### src/rtl/serial_subtractor.sv
// Bit-serial subtractor: D = A - B - bin, LSB first, one bit per clock through a single
// full-subtractor cell and a borrow flip-flop. Define SERIAL_SUB_OVF_EN to add the ovf output.
module serial_subtractor #(
  parameter int unsigned WIDTH = 8
) (
  input  logic             clk,
  input  logic             rst_n,
  input  logic             in_valid,
  output logic             in_ready,
  input  logic [WIDTH-1:0] a,
  input  logic [WIDTH-1:0] b,
  input  logic             bin,
  output logic             out_valid,
  input  logic             out_ready,
  output logic [WIDTH-1:0] d,
  output logic             bout
`ifdef SERIAL_SUB_OVF_EN
  ,
  output logic             ovf
`endif
);

  // Handshakes: a transfer happens on a rising edge where valid && ready are both high.
  // in_ready and out_valid are registers updated only with state, so neither depends on inputs.

  localparam int CNT_W = (WIDTH > 1) ? $clog2(WIDTH) : 1;
  localparam logic [CNT_W-1:0] CNT_LAST = CNT_W'(WIDTH - 1);

  typedef enum logic [1:0] {
    IDLE = 2'd0,
    RUN  = 2'd1,
    DONE = 2'd2
  } state_t;

  state_t           state_q;
  logic             in_ready_q;
  logic             out_valid_q;
  logic [WIDTH-1:0] a_sh_q;
  logic [WIDTH-1:0] b_sh_q;
  logic [WIDTH-1:0] r_sh_q;
  logic [CNT_W-1:0] cnt_q;
  logic             borrow_q;
  logic [WIDTH-1:0] d_q;
  logic             bout_q;

  logic             diff_d;
  logic             borrow_d;
  logic [WIDTH-1:0] r_sh_d;

`ifdef SERIAL_SUB_OVF_EN
  logic sign_a_q;
  logic sign_b_q;
  logic ovf_q;
`endif

  // One full-subtractor cell; the new diff bit enters at the MSB so that after WIDTH
  // shifts the first (LSB) diff bit has reached bit 0.
  always_comb begin
    diff_d   = a_sh_q[0] ^ b_sh_q[0] ^ borrow_q;
    borrow_d = (~a_sh_q[0] & b_sh_q[0]) | (~(a_sh_q[0] ^ b_sh_q[0]) & borrow_q);
    r_sh_d   = {diff_d, {(WIDTH-1){1'b0}}} | (r_sh_q >> 1);
  end

  always_ff @(posedge clk or negedge rst_n) begin
    if (!rst_n) begin
      state_q     <= IDLE;
      in_ready_q  <= 1'b1;
      out_valid_q <= 1'b0;
      a_sh_q      <= '0;
      b_sh_q      <= '0;
      r_sh_q      <= '0;
      cnt_q       <= '0;
      borrow_q    <= 1'b0;
      d_q         <= '0;
      bout_q      <= 1'b0;
`ifdef SERIAL_SUB_OVF_EN
      sign_a_q    <= 1'b0;
      sign_b_q    <= 1'b0;
      ovf_q       <= 1'b0;
`endif
    end else begin
      case (state_q)
        IDLE: begin
          if (in_valid && in_ready_q) begin
            a_sh_q     <= a;
            b_sh_q     <= b;
            borrow_q   <= bin;
            cnt_q      <= '0;
            in_ready_q <= 1'b0;
            state_q    <= RUN;
`ifdef SERIAL_SUB_OVF_EN
            sign_a_q   <= a[WIDTH-1];
            sign_b_q   <= b[WIDTH-1];
`endif
          end
        end

        RUN: begin
          a_sh_q   <= a_sh_q >> 1;
          b_sh_q   <= b_sh_q >> 1;
          borrow_q <= borrow_d;
          r_sh_q   <= r_sh_d;
          if (cnt_q == CNT_LAST) begin
            // Terminal bit: publish the result; cnt is not advanced past WIDTH-1.
            d_q         <= r_sh_d;
            bout_q      <= borrow_d;
            out_valid_q <= 1'b1;
            state_q     <= DONE;
`ifdef SERIAL_SUB_OVF_EN
            ovf_q       <= (sign_a_q ^ sign_b_q) & (sign_a_q ^ diff_d);
`endif
          end else begin
            cnt_q <= cnt_q + CNT_W'(1);
          end
        end

        DONE: begin
          if (out_ready) begin
            out_valid_q <= 1'b0;
            in_ready_q  <= 1'b1;
            state_q     <= IDLE;
          end
        end

        default: begin
          out_valid_q <= 1'b0;
          in_ready_q  <= 1'b1;
          state_q     <= IDLE;
        end
      endcase
    end
  end

  assign in_ready  = in_ready_q;
  assign out_valid = out_valid_q;
  assign d         = d_q;
  assign bout      = bout_q;
`ifdef SERIAL_SUB_OVF_EN
  assign ovf       = ovf_q;
`endif

endmodule
### config.mk
export PLATFORM = asap7
export DESIGN_NAME = serial_subtractor
export DESIGN_NICKNAME = d
export VERILOG_FILES = /design/src/rtl/serial_subtractor.sv
export SDC_FILE = /design/constraint.sdc
export NUM_CORES = 1
export LEC_CHECK = 0
export BUFFER_PORTS_ARGS = -buffer_cell BUFx4_ASAP7_75t_R
export CELL_PAD_IN_SITES_DETAIL_PLACEMENT = 0
export CELL_PAD_IN_SITES_GLOBAL_PLACEMENT = 1
export CORE_MARGIN = 3
export CORE_UTILIZATION = 49
export CORNER = TC
export CTS_BUF_LIST = BUFx4_ASAP7_75t_R BUFx8_ASAP7_75t_R BUFx16f_ASAP7_75t_R
export DETAILED_ROUTE_END_ITERATION = 8
export PLACE_DENSITY = 0.84
export SYNTH_ARGS = -nofsm -noshare
export SYNTH_HDL_FRONTEND = slang
export SYNTH_SLANG_ARGS = --single-unit
export TNS_END_PERCENT = 30
### constraint.sdc
# times in ps, capacitances in fF
create_clock -name clk -period 430 [get_ports clk]
set_input_delay 64.5 -clock clk [delete_from_list [all_inputs] [get_ports clk]]
set_output_delay 64.5 -clock clk [all_outputs]
set_load 1 [all_outputs]
==> results of run 1 <==
-- layout by cell type (no fill, tap or decap) --
cell type                netlist  layout
FAx1_ASAP7_75t_R               1       1
DFFASRHQNx1_ASAP7_75t_R       40      40
TIEHIx1_ASAP7_75t_R            1      40
AND2x2_ASAP7_75t_R             1       1
AND4x1_ASAP7_75t_R             2       2
NAND2x2_ASAP7_75t_R            1       1
INVx2_ASAP7_75t_R              2       2
NOR2x1_ASAP7_75t_R             3       3
OR5x1_ASAP7_75t_R              1       1
OR3x1_ASAP7_75t_R              1       1
AOI21x1_ASAP7_75t_R            7       7
INVx1_ASAP7_75t_R             32      32
NAND2x1_ASAP7_75t_R           11      11
INVx6_ASAP7_75t_R              0       1
AOI211x1_ASAP7_75t_R           1       1
INVx4_ASAP7_75t_R              0       1
BUFx4_ASAP7_75t_R              0      36
AND3x1_ASAP7_75t_R            22      22
INVx3_ASAP7_75t_R              1       2
OA21x2_ASAP7_75t_R            25      25
OAI21x1_ASAP7_75t_R            1       1
AO21x1_ASAP7_75t_R            34      34
AO32x1_ASAP7_75t_R             2       2
BUFx3_ASAP7_75t_R              4       3
AO22x1_ASAP7_75t_R             2       2
-- area by class of cell --
cell class              instances  area (µm²)  share of cell area
well taps                      54        1.57              0.0445
flip-flops and latches         40        15.2               0.428
inverters                      35        1.59              0.0449
repair buffers                 34        3.43              0.0967
tie cells                      40        1.75              0.0494
multi-input cells             115        11.1               0.314
clock buffers                   5       0.510              0.0144
clock inverters                 3       0.277             0.00782
-- logic make-up after synthesis --
group                    Yosys count  share of synthesized area
AO/OA/AOI/OAI                     72                      0.244
buffers and inverters             49                      0.100
AND/OR/NAND/NOR                   42                      0.130
flip-flops                        40                      0.518
adder cells (fa/ha/maj)            1                    0.00698
other                              1                    0.00149
-- critical path: stages (launching register included) --
cell,delay (ps)
DFFASRHQNx1_ASAP7_75t_R,111
NAND2x1_ASAP7_75t_R,79
BUFx3_ASAP7_75t_R,51
AO21x1_ASAP7_75t_R,26
OA21x2_ASAP7_75t_R,20
-- path summary, 6_finish.rpt --
kind	startpoint	endpoint	slack, ps	cells after the start
min in group clk	b[7]	b_sh_q[7]	31	2
max in group asynchronous	rst_n	in_ready	352	1
min	rst_n	a_sh_q[2]	16	1
min reg2reg	r_sh_q[1]	r_sh_q[1]	62	1
max	state_q[1]	b_sh_q[1]	122	4
max reg2reg	state_q[1]	b_sh_q[1]	122	4
-- flip-flops by register name, indices dropped and copies added (netlist names) --
name	flops
a_sh_q	8
b_sh_q	8
d	8
r_sh_q	7
cnt_q	3
state_q	2
borrow_q	1
bout	1
in_ready	1
out_valid	1
-- cells in the mapped netlist (3+ instances only) --
library cell             instances
BUFx3_ASAP7_75t_R                4
DFFASRHQNx1_ASAP7_75t_R         40
BUFx6f_ASAP7_75t_R               3
NAND2x1_ASAP7_75t_R             11
NOR2x1_ASAP7_75t_R               3
AOI21x1_ASAP7_75t_R              7
AND3x1_ASAP7_75t_R              22
BUFx2_ASAP7_75t_R                6
AO21x1_ASAP7_75t_R              34
INVx1_ASAP7_75t_R               32
OA21x2_ASAP7_75t_R              25
-- metrics by stage --
stage          power (µW)  hold WS [ps]  utilization  cell area [µm²]  worst slack [ps]
6_report              594          16.1        0.634             35.4               122
5_1_grt               620          18.4        0.634             35.4               112
4_1_cts               598          22.1        0.634             35.4               123
3_5_place_dp          534          63.2        0.619             34.6               128
3_3_place_gp          533          61.2        0.619             34.6               131
2_1_floorplan         492          37.8            -             31.0               211
-- metal layers --
| metal | up-vias | track usage |
|---|---|---|
| M7 | - | 0 |
| M6 | 0 | 0 |
| M5 | 0 | 0.0184 |
| M4 | 30 | 0.0185 |
| M3 | 125 | 0.0614 |
| M2 | 1069 | 0.0751 |
| M1 | 763 | - |
-- where the power goes --
group          switching (µW)  internal (µW)
Clock                    40.1           24.9
Sequential               31.1            190
Combinational             146            162
Total                     217            377
==> results.toml, run 1 <==
[status]
status = "completed"

[cells_and_area]
antennaDiodeCount = 0
final_cells = 326
layout-drive-gt1-share = 0.265
layout-area-overhead-vs-synth_pct = 21.0
n_fill_cell = 300
final_net_count = 293

[grt]
grt_max_degree = 41
global_route_congestion_overflow_total = 0
globalRouteTotalUtil = 0.0352
grt_first_pass_wirelength_um = 881
grt_pass1_vias = 1851

[sta]
layout_worst_path_cycle_share = 0.715
max_slew.worst_pin.slew_ps = 151
unrepaired_setup_endpoints_after_global_routing = "no"
fmax_mhz = 3250
setup-violations-final = 0
final_hold_viol_count = 0
final_max_slew_viols = 0
final.setup_skew_ps = 3.93
max_slew_margin = 0.528
finalSetupTns_ps = 0
final.min_clock_period_ps = 308

[floorplanning]
initial_utilization = 0.523
chipWidth_um = 13.7
floorplan.core_area_um2 = 55.9
die-area_um2 = 188
die_y_um = 13.7
ios = 32
placement_rows = 27

[routing]
m4_wirelength_um = 66
routed_vias_inst = 6.10
wirelength_um = 540
routedLengthm2_um = 199
vias = 1987
remaining_drc_errors = 0
ant_nets = 0
drt_first_pass_iters = 4
wl_per_cell_um = 1.66
m3RoutedLength_um = 233
highest_layer = "M5"
first_iter_violations = 48

[clock_network]
clock_latency_ps = 57
htree_num_levels = 2
holdBufCountCts = 0
post_cts_resized = 0
cts.repair_timing.setup_buffer_count = 0
cts_buffer_depth = 2
clk_root_buffer_cell = "BUFx4_ASAP7_75t_R"
clock_sink_count = 40
cts-buffers-inserted = 5
clkSlewWorstSetupHoldPaths_ps = 26
tritoncts = "built"

[power]
power.static_leakage_uw = 0.0227
irDropWorstVdd_mv = 3.85
cellPowerDensity_nw_per_um2 = 16800

[yosys]
seq_area_frac_synth = 0.518
synth_top_area_share = 0.518
ys_async_sr_fraction = 1.00
synth-warning-count = 1
ys_types = 25
synth-main-ff-cell = "DFFASRHQNx1_ASAP7_75t_R"
yosys_register_bits = 40
synth.avg_cell_area_um2 = 0.143
synthesized_instance_count = 205
mappedNetlistArea_um2 = 29.3
ys_top_cells_by_area = "DFFASRHQNx1_ASAP7_75t_R (52%), AO21x1_ASAP7_75t_R (10%), OA21x2_ASAP7_75t_R (8.7%)"
synthDominantAreaCellType = "DFFASRHQNx1_ASAP7_75t_R"

[setup_path]
cp.required_ps = 471
cp_max_fo = 15
timing_worst_setup_path_type = "reg -> reg"
critPathCaptureType = "register"
setup.worst_path.start_class = "register"
cp_data_arrival_time_ps = 348

[place]
placement.io_buffers = 31
dp_hpwl_um = 398
finalWeightedCongestion = 0.528
placed_cells_incl_taps = 318

[hold_path]
min-delay-path-class = "in -> async"

[job]
maxCapViolations = 0
No activity file was read; power rests on OpenSTA's default activity.
==> run 2: changes to the inputs <==
Settings changed: CORE_UTILIZATION 49 to 46, PLACE_DENSITY 0.84 to 0.8.
Clock period 430 ps to 310 ps, I/O delays scaled along.
==> results.toml, run 2 (synthesis gave the netlist of run 1 again) <==
[status]
status = "completed"

[grt]
globalRouteTotalUtil = 0.0360
global_route_congestion_overflow_total = 0
grt_max_degree = 41
grt_first_pass_wirelength_um = 909
grt_pass1_vias = 1841

[clock_network]
htree_num_levels = 2
clock_latency_ps = 57
clk_root_buffer_cell = "BUFx4_ASAP7_75t_R"
tritoncts = "built"
cts-buffers-inserted = 5
cts_buffer_depth = 2
clkSlewWorstSetupHoldPaths_ps = 25
post_cts_resized = 0
cts.repair_timing.setup_buffer_count = 0
clock_sink_count = 40
holdBufCountCts = 0

[cells_and_area]
final_cells = 331
layout.cells.most_common_list = "DFFASRHQNx1_ASAP7_75t_R (40), TIEHIx1_ASAP7_75t_R (40), BUFx4_ASAP7_75t_R (36)"
layout-drive-gt1-share = 0.273
postLayoutCellArea_um2 = 35.8
layout-area-overhead-vs-synth_pct = 22.3
final_net_count = 296
n_fill_cell = 334
antennaDiodeCount = 0

[sta]
setup-violations-final = 0
max_slew_margin = 0.699
unrepaired_setup_endpoints_after_global_routing = "no"
final.min_clock_period_ps = 257
setup_slack_ps = 52.7
final_max_slew_viols = 0
layout_worst_path_cycle_share = 0.830
final_hold_viol_count = 0
final.setup_skew_ps = 3.58
max_slew.worst_pin.slew_ps = 96.4
fmax_mhz = 3890
finalSetupTns_ps = 0

[place]
placement.io_buffers = 31
finalWeightedCongestion = 0.516
dpl_cell_area_um2 = 35.1
placed_cells_incl_taps = 323
dp_hpwl_um = 401
setup_slack_at_placement_ps = 55.0

[setup_path]
setup.reg_to_reg.worst_slack_ps = 53
worst_r2r_path_depth = 4
timing_worst_setup_path_type = "reg -> reg"
cp_max_fo = 17
cp_data_arrival_time_ps = 299
crit_start = "state_q[0]"
critPathCaptureType = "register"
setup.worst_path.start_class = "register"
crit-reg2reg-launch = "state_q[0]"
cp.required_ps = 351

[floorplanning]
floorplan.core_area_um2 = 60.0
die-area_um2 = 195
die_y_um = 14.0
chipWidth_um = 14.0
placement_rows = 28
initial_utilization = 0.488
ios = 32

[routing]
ant_nets = 0
wl_per_cell_um = 1.67
drt_first_pass_iters = 4
routed_vias_inst = 5.88
first_iter_violations = 31
wirelength_um = 554
vias = 1947
remaining_drc_errors = 0

[power]
irDropWorstVdd_mv = 4.91
power.static_leakage_uw = 0.0234
cellPowerDensity_nw_per_um2 = 23200

[hold_path]
min-delay-path-class = "in -> async"

[job]
maxCapViolations = 0
## run 2: changes by cell type in the layout (fill, tap and decap cells not counted), sizes merged
cell / change
BUF: +3
## run 2: worst max-delay path: stages, from the launching register on
cell,delay [ps]
DFFASRHQNx1_ASAP7_75t_R,76
INVx3_ASAP7_75t_R,35
AND4x1_ASAP7_75t_R,70
BUFx6f_ASAP7_75t_R,36
OA21x2_ASAP7_75t_R,23
## run 2: routing by layer
metal | vias to the layer above | wire (µm) | global-route usage
M1 | 769 | - | -
M2 | 1058 | 225 | 0.0782
M3 | 82 | 243 | 0.0635
M4 | 38 | 46 | 0.0170
M5 | 0 | 39 | 0.0181
M6 | 0 | 0 | 0
M7 | - | 0 | 0
## run 2: final timing paths
path | to
min reg2reg | r_sh_q[1]
min | a_sh_q[3]
min in group clk | b_sh_q[7]
max | d[0]
max in group asynchronous | in_ready
max reg2reg | d[0]
## run 2: cell type report
| class | instances | area (µm²) | share of cell area |
|---|---|---|---|
| sequential | 40 | 15.2 | 0.424 |
| multi-input combinational | 115 | 11.1 | 0.311 |
| timing repair buffer | 37 | 3.81 | 0.106 |
| tie | 40 | 1.75 | 0.0489 |
| tap | 56 | 1.63 | 0.0456 |
| inverter | 35 | 1.59 | 0.0444 |
| clock buffer | 5 | 0.510 | 0.0143 |
| clock inverter | 3 | 0.219 | 0.00611 |
## run 2: report_power, final
| part | total [µW] | internal [µW] | leakage (µW) | switching (µW) |
|---|---|---|---|---|
| combinational | 438 | 231 | 0.0153 | 208 |
| sequential | 304 | 264 | 0.00722 | 40.3 |
| clock | 86.1 | 33.0 | 0.000827 | 53.1 |
## run 2: stage by stage
stage / power (µW) / hold WS, ps / utilization
finish: 829 / 2.42 / 0.596
CTS: 833 / 5.14 / 0.596
global placement: 749 / 60.8 / 0.584
global route: 866 / 2.62 / 0.596
detailed placement: 750 / 61.1 / 0.584
floorplan: 683 / 19.8 / -
==> run 3: changes to the inputs <==
Clock period 310 ps to 260 ps, I/O delays scaled along.
==> results.toml, run 3 (synthesis gave the netlist of run 1 again) <==
[status]
status = "completed"

[floorplanning]
floorplan.core_area_um2 = 60.0
placement_rows = 28
die-area_um2 = 195
ios = 32
chipWidth_um = 14.0
initial_utilization = 0.488
die_y_um = 14.0

[setup_path]
cp_cell_sequence = "INVx3, AO21x1, NAND2x2, OA21x2"
timing_worst_setup_path_type = "reg -> reg"
setup.worst_path.start_class = "register"
cp_data_arrival_time_ps = 284
cp_max_fo = 19
crit_path_max_incr_delay_ps = 74
cp.required_ps = 298
crit_path_top_delay_cell = "DFFASRHQNx1_ASAP7_75t_R"
critPathCaptureType = "register"

[cells_and_area]
layout-area-overhead-vs-synth_pct = 23.7
antennaDiodeCount = 0
layout.area.seq_um2 = 15.2
layout-drive-gt1-share = 0.281
postLayoutCellArea_um2 = 36.2
final_core_util = 0.603
n_fill_cell = 348
layout.cells.most_common_list = "DFFASRHQNx1_ASAP7_75t_R (40), TIEHIx1_ASAP7_75t_R (40), BUFx4_ASAP7_75t_R (36)"
final_net_count = 300
multi_input_area_um2 = 11.1

[sta]
layout_worst_path_cycle_share = 0.946
setup-violations-final = 0
final_hold_viol_count = 0
unrepaired_setup_endpoints_after_global_routing = "no"
fmax_mhz = 4060
max_slew_margin = 0.677
final.setup_skew_ps = 3.58
final_max_slew_viols = 0
setup_slack_ps = 14.0
max_slew.worst_pin.slew_ps = 103
finalSetupTns_ps = 0
final.min_clock_period_ps = 246

[hold_path]
min-delay-path-class = "in -> reg"

[place]
setup_slack_at_placement_ps = 16.0
dp_hpwl_um = 421
dpl_cell_area_um2 = 35.3
finalWeightedCongestion = 0.516
placement.io_buffers = 31

[clock_network]
htree_num_levels = 2
clock_sink_count = 40
tritoncts = "built"
clkSlewWorstSetupHoldPaths_ps = 23
cts-buffers-inserted = 5
clock_latency_ps = 56
cts_buffer_depth = 2
clk_root_buffer_cell = "BUFx4_ASAP7_75t_R"

[power]
irDropWorstVdd_mv = 7.12
power.static_leakage_uw = 0.0239
cellPowerDensity_nw_per_um2 = 27900

[routing]
m3RoutedLength_um = 268
drt_first_pass_iters = 4
wl_per_cell_um = 1.70
remaining_drc_errors = 0
routedLengthm2_um = 218
wirelength_um = 568
vias = 1940
ant_nets = 0
m4_wirelength_um = 55
routed_vias_inst = 5.81
first_iter_violations = 25

[grt]
grt_first_pass_wirelength_um = 908
grt_max_degree = 41
globalRouteTotalUtil = 0.0364
grt_pass1_vias = 1836
global_route_congestion_overflow_total = 0

[job]
maxCapViolations = 0
## run 3: cell count changes in the layout (fill, tap and decap cells not counted)
cell                delta
BUFx2_ASAP7_75t_R      +1
BUFx3_ASAP7_75t_R      +4
BUFx6f_ASAP7_75t_R     -1
BUFx8_ASAP7_75t_R      +2
INVx2_ASAP7_75t_R      -1
INVx3_ASAP7_75t_R      -1
INVx4_ASAP7_75t_R      -1
## run 3: critical path: cells and delay by family, from the launching register on
kind,cells,cell delay (ps)
AOI/OAI and AO/OA,2,81
DFF,1,74
and+or+nand+nor,1,48
buffers and inverters,1,23
## run 3: cell type report
class / count / area share
clock buffer: 7 / 0.0238
inverter: 35 / 0.0439
multi-input combinational: 115 / 0.307
sequential: 40 / 0.419
tap: 56 / 0.0451
tie: 40 / 0.0483
timing repair buffer: 41 / 0.113
## run 3: final timing paths
check	slack [ps]	end	start	cells past startpoint
setup reg to reg	14	borrow_q	state_q[0]	4
hold reg to reg	59	r_sh_q[1]	r_sh_q[1]	1
setup / recovery	14	borrow_q	state_q[0]	4
hold / removal	8	b_sh_q[7]	b[7]	2
min in group asynchronous	11	a_sh_q[3]	rst_n	2
max in group asynchronous	191	in_ready	rst_n	2
## run 3: power by group
part	leakage, µW	switching (µW)	internal (µW)
Combinational	0.0156	249	282
Sequential	0.00722	48.8	315
Clock	0.00107	55.8	60.5
Total	0.0239	354	657
## run 3: through the flow
stage / instances / power, µW / hold slack (ps)
4_1_cts: 334 / 1020 / 6.96
3_5_place_dp: 326 / 904 / 60.6
3_3_place_gp: 326 / 899 / 60.4
2_1_floorplan: 244 / 814 / 12.3
6_report: 334 / 1010 / 7.59
5_1_grt: 334 / 1050 / 6.30
## run 3: what timing repair did
item,4_1_cts,5_1_grt
hold buffers,1,0
setup buffers,0,0
hold endpoints to repair,8,0
gates resized for setup,0,0
## run 3: layer usage
metal / vias to the layer above / track usage / share of wire
M7: - / 0 / 0
M6: 0 / 0 / 0
M5: 2 / 0.0162 / 0.046
M4: 33 / 0.0192 / 0.097
M3: 84 / 0.0652 / 0.47
M2: 1045 / 0.0781 / 0.38
M1: 776 / - / -
